### src/rtl/cpu_sequencer.sv
//======================================================================
// Module   : cpu_sequencer
// Purpose  : Fetch/decode/execute control FSM for the Salamander-4 core.
//            Optional macro SEQ_SINGLE_STEP_EN adds a 'step' input.
// Revision : 1.0 - initial release
//======================================================================
`default_nettype none

module cpu_sequencer #(
    parameter int ADDR_W   = 5,
    parameter int INSTR_W  = 8,
    parameter int OPCODE_W = 4
) (
    input  logic               clk,
    input  logic               rstn,
    input  logic               run,
`ifdef SEQ_SINGLE_STEP_EN
    input  logic               step,
`endif
    input  logic [ADDR_W-1:0]  pc_val,
    input  logic               pc_wrap,
    output logic               pc_inc,
    output logic               mem_req,
    output logic [ADDR_W-1:0]  mem_addr,
    input  logic               mem_ack,
    input  logic [INSTR_W-1:0] mem_rdata,
    output logic [INSTR_W-1:0] ir,
    output logic               alu_en,
    output logic               rf_we,
    output logic               instr_done,
    output logic               busy,
    output logic               halted,
    output logic [2:0]         state
);

    typedef enum logic [2:0] {
        S_IDLE   = 3'd0,
        S_FETCH  = 3'd1,
        S_DECODE = 3'd2,
        S_EXEC   = 3'd3,
        S_WB     = 3'd4,
        S_HALT   = 3'd5
    } state_t;

    localparam logic [OPCODE_W-1:0] C_OP_NOP  = '0;
    localparam logic [OPCODE_W-1:0] C_OP_HALT = '1;

    state_t               r_state;
    logic [INSTR_W-1:0]   r_ir;
    logic [OPCODE_W-1:0]  w_opcode;
    logic                 w_start;
    state_t               w_boundary_state;

    assign w_opcode = r_ir[INSTR_W-1 -: OPCODE_W];

    // Start condition out of IDLE and the state taken when an instruction completes.
    always_comb begin
        w_start          = run;
        w_boundary_state = S_IDLE;
`ifdef SEQ_SINGLE_STEP_EN
        w_start = run | step;
        if (pc_wrap) begin
            w_boundary_state = S_HALT;
        end else begin
            w_boundary_state = S_IDLE;
        end
`else
        if (pc_wrap) begin
            w_boundary_state = S_HALT;
        end else if (run) begin
            w_boundary_state = S_FETCH;
        end else begin
            w_boundary_state = S_IDLE;
        end
`endif
    end

    always_ff @(posedge clk or negedge rstn) begin
        if (!rstn) begin
            r_state <= S_IDLE;
            r_ir    <= '0;
        end else begin
            case (r_state)
                S_IDLE: begin
                    if (w_start) begin
                        r_state <= S_FETCH;
                    end
                end
                S_FETCH: begin
                    if (mem_ack) begin
                        r_ir    <= mem_rdata;
                        r_state <= S_DECODE;
                    end
                end
                S_DECODE: begin
                    if (w_opcode == C_OP_HALT) begin
                        r_state <= S_HALT;
                    end else if (w_opcode == C_OP_NOP) begin
                        r_state <= w_boundary_state;
                    end else begin
                        r_state <= S_EXEC;
                    end
                end
                S_EXEC:  r_state <= S_WB;
                S_WB:    r_state <= w_boundary_state;
                S_HALT:  r_state <= S_HALT;
                default: r_state <= S_IDLE;
            endcase
        end
    end

    // Outputs decode directly from the state register so reset clears them at once.
    always_comb begin
        pc_inc     = 1'b0;
        mem_req    = 1'b0;
        mem_addr   = '0;
        alu_en     = 1'b0;
        rf_we      = 1'b0;
        instr_done = 1'b0;
        busy       = 1'b0;
        halted     = 1'b0;
        case (r_state)
            S_FETCH: begin
                mem_req  = 1'b1;
                mem_addr = pc_val;
                busy     = 1'b1;
            end
            S_DECODE: begin
                busy       = 1'b1;
                pc_inc     = (w_opcode != C_OP_HALT);
                instr_done = (w_opcode == C_OP_NOP);
            end
            S_EXEC: begin
                busy   = 1'b1;
                alu_en = 1'b1;
            end
            S_WB: begin
                busy       = 1'b1;
                rf_we      = 1'b1;
                instr_done = 1'b1;
            end
            S_HALT: begin
                halted = 1'b1;
            end
            default: begin
                busy = 1'b0;
            end
        endcase
    end

    assign ir    = r_ir;
    assign state = r_state;

endmodule

`default_nettype wire

### config.mk
export PLATFORM = asap7
export DESIGN_NAME = cpu_sequencer
export DESIGN_NICKNAME = d
export VERILOG_FILES = /design/src/rtl/cpu_sequencer.sv
export SDC_FILE = /design/constraint.sdc
export NUM_CORES = 1
export LEC_CHECK = 0
export ABC_AREA = 1
export BUFFER_PORTS_ARGS = -buffer_cell BUFx2_ASAP7_75t_R
export CAP_MARGIN = 20
export CORE_MARGIN = 2
export CORE_UTILIZATION = 46
export CORNER = BC
export CTS_BUF_LIST = BUFx4_ASAP7_75t_R
export CTS_CLUSTER_SIZE = 8
export DETAILED_ROUTE_END_ITERATION = 10
export HOLD_SLACK_MARGIN = 6.0
export PLACE_DENSITY = 0.86
export SLEW_MARGIN = 20
export SYNTH_ARGS = -nofsm -noshare
export SYNTH_HDL_FRONTEND = slang
export SYNTH_SLANG_ARGS = --single-unit
export TNS_END_PERCENT = 20
### constraint.sdc
# times in ps, capacitances in fF
create_clock -name clk -period 190 [get_ports clk]
set_clock_uncertainty 10 [all_clocks]
set_input_delay 38 -clock clk [delete_from_list [all_inputs] [get_ports clk]]
set_output_delay 38 -clock clk [all_outputs]
set_load 0.5 [all_outputs]
==> results.yml, run 1 <==
run_status:
  status: "finished with violations"
  violations: "setup timing"
synth:
  synth_top_area_cell: "DFFASRHQNx1"
  synthSimpleGateAreaFrac_pct: 33.07
  synthXorXnorAreaFrac_pct: 0
  synthesis.area_um2: 11.29
  avgSynthCellArea_um2: 0.1282
  netlist.area_leader.share_pct: 36.95
  postSynthCellCount: 88
  yosysSeqAreaShare_pct: 36.95
  synth_cell_types: 23
  synth-compound-area-share_pct: 14.34
  ys_seq_elements: 11
  synth_comb_area_leader: "simple AND/OR/NAND/NOR gates"
  synth_area_leaders: "DFFASRHQNx1 (37%), NOR2x1 (12%), NAND2x1 (7.0%), AND3x1 (5.4%), AO21x1 (5.4%)"
  synthAdderAreaFrac_pct: 0
  ys_warn_count: 1
power_and_ir_drop:
  seq_power_share_pct: 22.9
  p_switching_w: 0.0003312
  swShare_pct: 40.32
  comb_power_share_pct: 67.4
  p_leak_nw: 10.52
  irDropWorstVdd_mv: 14.75
  clock_power_share_pct: 9.6
  p_int_w: 0.0004902
  power_density_mw_per_mm2: 44850
job:
  cap_violations: 0
worst_setup_path:
  cp_num_buf_inv: 3
  crit_slowest_cell: "DFFASRHQNx1"
  crit_chain: "BUFx6f, BUFx6f, NAND2x2, NOR2x1, BUFx3"
  start_kind: "flip-flop"
  worstSetupEndpoint: "alu_en"
  r2r-start: "state[2]$_DFFE_PN0P_"
  cpMostUsedCell: "BUFx6f"
  cp.arrival_ps: 160
  crit_fanout: 4
  rr_endpoint: "state[1]$_DFFE_PN0P_"
  crit_family: "flip-flops"
  slowest_delay_ps: 47
  required_ps: 142
  crit_path_end_kind: "output pin"
  timing.reg2reg.setup_slack_ps: 8
  path_class: "reg2out"
  worstSetupStartpoint: "state[2]$_DFFE_PN0P_"
  cp_num_cells: 5
  reg2reg_depth: 8
placement:
  gp_congestion: 0.5080
  post-place-cells: 173
  port_buffers: 40
  place_hpwl_um: 244.2
timing:
  period_needed_ps: 207.6
  tightest_slew_ps: 37.33
  fin_crit_sh_pct: 109.3
  max-slew-margin-rel_pct: 88.33
  rsz0062_at_grt: "yes"
  setup_slack_ps: -17.58
  finalSetupViolCount: 11
  hold_viol_final: 0
  max_freq_ghz: 4.817
  drv_slew: 0
routing:
  antenna_left: 0
  dr.pass1.iters: 2
  wire_per_inst_um: 1.627
  viasPerCell: 5.159
  dr_total_vias: 1037
  drc: 0
  drt_iter0_markers: 41
  totalWireLength_um: 327
final_layout:
  syn_to_final_growth_pct: 62.27
  layoutNonFillerInstCount: 201
  final_util_pct: 82.09
  final_common_cell: "BUFx2"
  drive_above_1_share_pct: 51.50
  insertedDiodeCount: 0
  final_cell_mix: "BUFx2 (40), BUFx3 (26), NOR2x1 (14)"
  nets: 186
floorplanning:
  core_um2: 22.31
  io_pins: 41
  fp.dieW_um: 8.953
  rows: 17
  dieArea_um2: 80.16
  initial_core_util_pct: 50.59
  fp.dieH_um: 8.953
cts:
  clockBufferDepth: 2
  cts_tree: "built"
  clkTransAtPathRegs_ps: 12
  numClockSinks: 11
  cts-root-buf: "BUFx4"
  clk_latency_ps: 36
  htree_levels: 1
  cts_buffers: 3
global_routing:
  grt_overflow_total: 0
  grt_usage_pct: 5.149
  grt_pass1_wl_um: 516
  grt_start_max_net_pins: 17
  grt_pass1_vias: 1018
hold_path:
  holdCritPathClass: "in2reg"
-- flip-flops by register name (all words and copies together), names as in the netlist --
name / cells
state: 3
ir: 8
-- layer usage --
metal / GRT usage [%] / vias up / routed length (um)
M7: 0 / - / 0
M5: 2.407 / 0 / 21
M3: 11.40 / 76 / 170
M1: - / 413 / -
M2: 8.625 / 521 / 93
M4: 2.532 / 27 / 40
M6: 0 / 0 / 0
-- how the worst min path moves through the flow --
stage	startpoint	end	slack, ps	cells past startpoint
finish	pc_wrap	state[2]$_DFFE_PN0P_	8	3
global route	pc_wrap	state[2]$_DFFE_PN0P_	8	3
CTS	mem_rdata[6]	ir[6]$_DFFE_PN0P_	6	2
detailed placement	rstn	ir[1]$_DFFE_PN0P_	33	1
global placement	rstn	ir[0]$_DFFE_PN0P_	33	1
floorplan	rstn	ir[0]$_DFFE_PN0P_	11	0
-- synth_stat cells (all sizes together) --
cell,count
AOI21,4
INV,17
TIEHI,1
AO21,9
NOR2,16
DFFASRHQN,11
NAND2,10
OA21,1
AND2,1
NOR3,1
OAI21,2
AND3,7
NAND3,3
BUF,5
-- cell families after synthesis --
| family | after synthesis |
|---|---|
| AO/OA/AOI/OAI | 16 |
| other | 1 |
| AND/OR/NAND/NOR | 38 |
| buffers and inverters | 22 |
| flip-flops | 11 |
-- what timing repair did --
action,in CTS,in global routing
endpoints found under the setup margin,12,12
pin swaps,3,2
setup buffers,11,3
hold buffers,8,2
hold endpoints to repair,17,2
gates resized for setup,13,2
-- power by group through the flow --
stage               clock [W]  sequential [W]  combinational (W)
floorplan                   0        0.000184           0.000335
CTS                 0.0000800        0.000188           0.000534
global placement            0        0.000197           0.000427
finish              0.0000792        0.000188           0.000554
detailed placement          0        0.000198           0.000434
global route        0.0000838        0.000191           0.000579
-- cell type report --
| class | instances | area, um^2 |
|---|---|---|
| multi-input combinational | 54 | 5.540 |
| tap | 34 | 0.9914 |
| inverter | 17 | 0.9477 |
| sequential | 11 | 4.170 |
| clock buffer | 4 | 0.4082 |
| fill | 106 | 3.995 |
| tie | 11 | 0.4811 |
| timing repair buffer | 70 | 5.774 |
-- per-stage QoR --
stage	TNS [ps]	worst slack, ps	total power, W	area [um^2]	hold WS, ps
3_5_place_dp	0	8.054	0.0006321	15.43	32.84
5_1_grt	-212.2	-22.07	0.0008537	18.31	7.560
6_report	-163.7	-17.58	0.0008213	18.31	7.756
4_1_cts	-146.3	-14.61	0.0008021	17.88	6.033
2_1_floorplan	0	24.14	0.0005183	11.72	11.10
3_3_place_gp	0	11.79	0.0006238	15.43	32.86
-- worst reg2reg max path, delay by kind of cell, from the launching register on --
family	cells	stage delay (ps)
flip-flops	1	47
AO/OA/AOI/OAI	2	23
AND/OR/NAND/NOR	2	28
buffers and inverters	4	60
Note: power is estimated with default switching activity, not from simulation.
==> run 2: changes to the inputs <==
--- a/config.mk
+++ b/config.mk
@@ -20,4 +20,3 @@
 export SYNTH_ARGS = -nofsm -noshare
 export SYNTH_HDL_FRONTEND = slang
 export SYNTH_SLANG_ARGS = --single-unit
-export TNS_END_PERCENT = 20
==> results.yml, run 2 (synthesized netlist as in run 1, its figures left out) <==
worst_setup_path:
  crit_fanout: 3
  cp.arrival_ps: 161
  crit_path_end_kind: "output pin"
  timing.reg2reg.setup_slack_ps: 6
  path_class: "reg2out"
  rr_endpoint: "state[2]$_DFFE_PN0P_"
  r2r-start: "state[0]$_DFFE_PN0P_"
  required_ps: 142
  start_kind: "flip-flop"
  reg2reg_depth: 8
  worstSetupStartpoint: "state[2]$_DFFE_PN0P_"
routing:
  topRoutingLayerUsed: "M5"
  wl_m2_um: 103
  wire_per_inst_um: 1.694
  totalWireLength_um: 349
  viasPerCell: 5.282
  drt_iter0_markers: 42
  dr.pass1.iters: 2
  drc: 0
  wl_m3_um: 178
  wl_m4_um: 41
  antenna_left: 0
  dr_total_vias: 1088
final_layout:
  fillers: 102
  final_util_pct: 85.16
  multi_input_comb_area_um2: 5.540
  insertedDiodeCount: 0
  drive_above_1_share_pct: 52.91
  syn_to_final_growth_pct: 68.34
  final_common_cell: "BUFx2"
  final_cell_mix: "BUFx2 (35), BUFx3 (33), NOR2x1 (14)"
  largest_reg_flops: 8
  regArea_um2: 4.170
  nets: 191
floorplanning:
  fp.dieH_um: 8.953
  core_um2: 22.31
  rows: 17
  io_pins: 41
  fp.dieW_um: 8.953
  dieArea_um2: 80.16
  initial_core_util_pct: 50.59
power_and_ir_drop:
  power_density_mw_per_mm2: 46100
  comb_power_share_pct: 69.6
  seq_power_share_pct: 21.4
  irDropWorstVdd_mv: 16.50
  p_int_w: 0.0005300
  p_switching_w: 0.0003457
  p_leak_nw: 11.32
  clock_power_share_pct: 9.0
  swShare_pct: 39.48
global_routing:
  grt_pass1_vias: 1054
  grt_usage_pct: 5.415
  grt_start_max_net_pins: 17
  grt_pass1_wl_um: 538
  grt_overflow_total: 0
cts:
  clockBufferDepth: 2
  cts-root-buf: "BUFx4"
  numClockSinks: 11
  clk_latency_ps: 36
  cts_buffers: 3
  cts_tree: "built"
  clkTransAtPathRegs_ps: 11
  htree_levels: 1
job:
  cap_violations: 0
run_status:
  violations: "setup timing"
  status: "finished with violations"
hold_path:
  whs_endpoint: "ir[6]$_DFFE_PN0P_"
  holdCritStartpoint: "mem_rdata[6]"
  holdCritPathClass: "in2reg"
  hold_path_depth: 2
placement:
  place_hpwl_um: 244.2
  post-place-ws_ps: 8.054
  gp_congestion: 0.5080
  port_buffers: 40
timing:
  period_needed_ps: 208.6
  max-slew-margin-rel_pct: 89.01
  setup_slack_ps: -18.58
  tightest_slew_ps: 35.16
  rsz0062_at_grt: "yes"
  drv_slew: 0
  finalSetupViolCount: 12
  max_freq_ghz: 4.794
  hold_viol_final: 0
  fin_crit_sh_pct: 109.8
run 2: worst max-delay path by stage:
stage	slack [ps]	to	depth (start not counted)
final	-19	instr_done	6
after global routing	-23	instr_done	6
after CTS	-15	mem_addr[0]	5
after detailed placement	8	instr_done	4
after global placement	12	instr_done	4
after floorplan	24	ir[5]$_DFFE_PN0P_	8
run 2: layout make-up:
class	instances	share of cell area [%]
Tie cell	11	2.533
Clock buffer	4	2.149
Tap cell	34	5.219
Multi-Input combinational cell	54	29.16
Inverter	17	4.988
Timing Repair Buffer	75	34.00
Sequential cell	11	21.95
run 2: power groups by stage:
stage	registers, W	logic (W)	clock network (W)
after global placement	0.000197	0.000427	0
after global routing	0.000190	0.000634	0.0000830
after floorplan	0.000184	0.000335	0
after detailed placement	0.000198	0.000434	0
after CTS	0.000187	0.000564	0.0000800
final	0.000188	0.000609	0.0000788
run 2: timing repair:
action	CTS	global route
pin swaps	4	3
gates resized for setup	17	4
setup buffers	15	7
setup endpoints to repair	12	13
hold buffers	8	0
endpoints found under the hold margin	17	0
run 2: per-stage QoR:
| stage | setup TNS [ps] | total power (W) | area, um^2 | std cells | hold WS (ps) |
|---|---|---|---|---|---|
| 2_1_floorplan | 0 | 0.0005183 | 11.72 | 98 | 11.10 |
| 3_3_place_gp | 0 | 0.0006238 | 15.43 | 173 | 32.86 |
| 3_5_place_dp | 0 | 0.0006321 | 15.43 | 173 | 32.84 |
| 4_1_cts | -137.9 | 0.0008312 | 18.33 | 200 | 6.033 |
| 5_1_grt | -220.1 | 0.0009078 | 19.00 | 206 | 5.992 |
| 6_report | -178.2 | 0.0008757 | 19.00 | 206 | 6.564 |
run 2: layer usage:
metal / track usage, % / vias to the layer above
M7: 0 / -
M6: 0 / 0
M5: 2.721 / 0
M4: 2.687 / 25
M3: 11.95 / 75
M2: 8.930 / 565
M1: - / 423
run 2: critical path: stages, from the launching register on:
cell and delay, ps:
DFFASRHQNx1 48, BUFx6f 18, INVx5 6, NAND3x2 10
INVx2 8, AO21x1 19, BUFx3 14
==> run 3: changes to the inputs <==
--- a/config.mk
+++ b/config.mk
@@ -15,7 +15,7 @@
 export CTS_CLUSTER_SIZE = 8
 export DETAILED_ROUTE_END_ITERATION = 10
 export HOLD_SLACK_MARGIN = 6.0
-export PLACE_DENSITY = 0.86
+export PLACE_DENSITY = 0.78
 export SLEW_MARGIN = 20
 export SYNTH_ARGS = -nofsm -noshare
 export SYNTH_HDL_FRONTEND = slang
==> results.yml, run 3 (synthesized netlist as in run 1, its figures left out) <==
timing:
  period_needed_ps: 208.9
  timing.hold.ws_ps: 6.667
  tightest_slew_ps: 37.37
  max_freq_ghz: 4.786
  max-slew-margin-rel_pct: 88.32
  rsz0062_at_grt: "yes"
  drv_slew: 0
  setup_slack_ps: -18.94
  hold_viol_final: 0
  finalSetupViolCount: 12
  fin_crit_sh_pct: 110.0
floorplanning:
  initial_core_util_pct: 50.59
  core_um2: 22.31
  rows: 17
  fp.dieW_um: 8.953
  dieArea_um2: 80.16
  io_pins: 41
  fp.dieH_um: 8.953
routing:
  wl_m3_um: 150
  antenna_left: 0
  drc: 0
  wl_m4_um: 38
  wl_m2_um: 100
  dr_total_vias: 989
  dr.pass1.iters: 2
  wire_per_inst_um: 1.537
  viasPerCell: 4.920
  drt_iter0_markers: 9
  totalWireLength_um: 309
final_layout:
  drive_above_1_share_pct: 51.50
  layoutNonFillerInstCount: 201
  syn_to_final_growth_pct: 64.34
  regArea_um2: 4.170
  final_util_pct: 83.14
  final_common_cell: "BUFx2"
  final_cell_mix: "BUFx2 (35), BUFx3 (28), NOR2x1 (14)"
  nets: 186
  fin_area_um2: 18.55
  fillers: 112
  insertedDiodeCount: 0
  largest_reg_flops: 8
  multi_input_comb_area_um2: 5.540
placement:
  port_buffers: 40
  gp_congestion: 0.5196
  post-place-cells: 173
  place_hpwl_um: 233.5
  dpl_cell_area_um2: 15.48
global_routing:
  grt_start_max_net_pins: 17
  grt_pass1_vias: 1033
  grt_usage_pct: 4.775
  grt_pass1_wl_um: 485
  grt_overflow_total: 0
cts:
  cts_tree: "built"
  cts_buffers: 3
  clkTransAtPathRegs_ps: 12
  cts-root-buf: "BUFx4"
  clockBufferDepth: 2
  numClockSinks: 11
  htree_levels: 1
  clk_latency_ps: 36
job:
  cap_violations: 0
worst_setup_path:
  required_ps: 142
  slowest_delay_ps: 45
  cp_num_buf_inv: 3
  rr_endpoint: "ir[5]$_DFFE_PN0P_"
  crit_path_end_kind: "output pin"
  start_kind: "flip-flop"
  path_class: "reg2out"
  reg2reg_depth: 7
  crit_fanout: 6
  r2r-start: "state[0]$_DFFE_PN0P_"
  crit_chain: "BUFx3, BUFx6f, NOR2x2, AND3x1, BUFx3"
  worstSetupStartpoint: "state[0]$_DFFE_PN0P_"
  timing.reg2reg.setup_slack_ps: 9
  cpMostUsedCell: "BUFx3"
  crit_slowest_cell: "DFFASRHQNx1"
  cp.arrival_ps: 161
  worstSetupEndpoint: "mem_addr[3]"
  crit_family: "buffers and inverters"
  cp_num_cells: 5
power_and_ir_drop:
  p_leak_nw: 10.78
  power_w: 0.0008351
  power_density_mw_per_mm2: 45030
  irDropWorstVdd_mv: 16.44
hold_path:
  holdCritPathClass: "in2reg"
run_status:
  status: "finished with violations"
  violations: "setup timing"
## run 3: how the worst min path moves through the flow
stage / endpoint / depth (start not counted) / from
6_report: ir[5]$_DFFE_PN0P_ / 2 / mem_rdata[5]
5_1_grt: ir[5]$_DFFE_PN0P_ / 2 / mem_rdata[5]
4_1_cts: ir[5]$_DFFE_PN0P_ / 2 / mem_rdata[5]
3_5_place_dp: ir[0]$_DFFE_PN0P_ / 1 / rstn
3_3_place_gp: ir[0]$_DFFE_PN0P_ / 1 / rstn
2_1_floorplan: ir[0]$_DFFE_PN0P_ / 0 / rstn
## run 3: cell type report
class                           count  share of cell area [%]
Multi-Input combinational cell     54                   29.87
Tie cell                           11                   2.594
Tap cell                           34                   5.346
Sequential cell                    11                   22.48
Timing Repair Buffer               70                   32.47
Clock buffer                        4                   2.201
Inverter                           17                   5.031
## run 3: repair_timing
action	4_1_cts	5_1_grt
pin swaps	11	5
hold buffers	8	0
setup buffers	14	2
resized for setup	18	1
endpoints found under the setup margin	12	13
endpoints found under the hold margin	17	0
## run 3: power by group
part | internal (W) | leakage (nW) | switching [W] | total, W
Sequential | 0.000147 | 1.26 | 0.0000381 | 0.000185
Clock | 0.0000500 | 0.304 | 0.0000295 | 0.0000794
Combinational | 0.000310 | 9.22 | 0.000261 | 0.000570
## run 3: stage by stage
stage / setup WS [ps] / TNS [ps]
finish: -18.94 / -173.9
global route: -23.12 / -230.9
CTS: -18.85 / -175.5
detailed placement: 9.040 / 0
global placement: 10.20 / 0
floorplan: 24.14 / 0
## run 3: metal layers
metal | up-vias | global-route usage (%) | part of all wire [%]
M3 | 64 | 10.27 | 49
M4 | 20 | 2.326 | 12
M7 | - | 0 | 0
M5 | 0 | 1.884 | 6.1
M2 | 492 | 8.674 | 32
M1 | 413 | - | -
M6 | 0 | 0 | 0
## run 3: worst reg2reg max path, delay by kind of cell, from the launching register on
kind | cells | stage delay, ps
simple gates | 3 | 47
flops | 1 | 45
buf+inv | 3 | 57
compound gates | 1 | 19
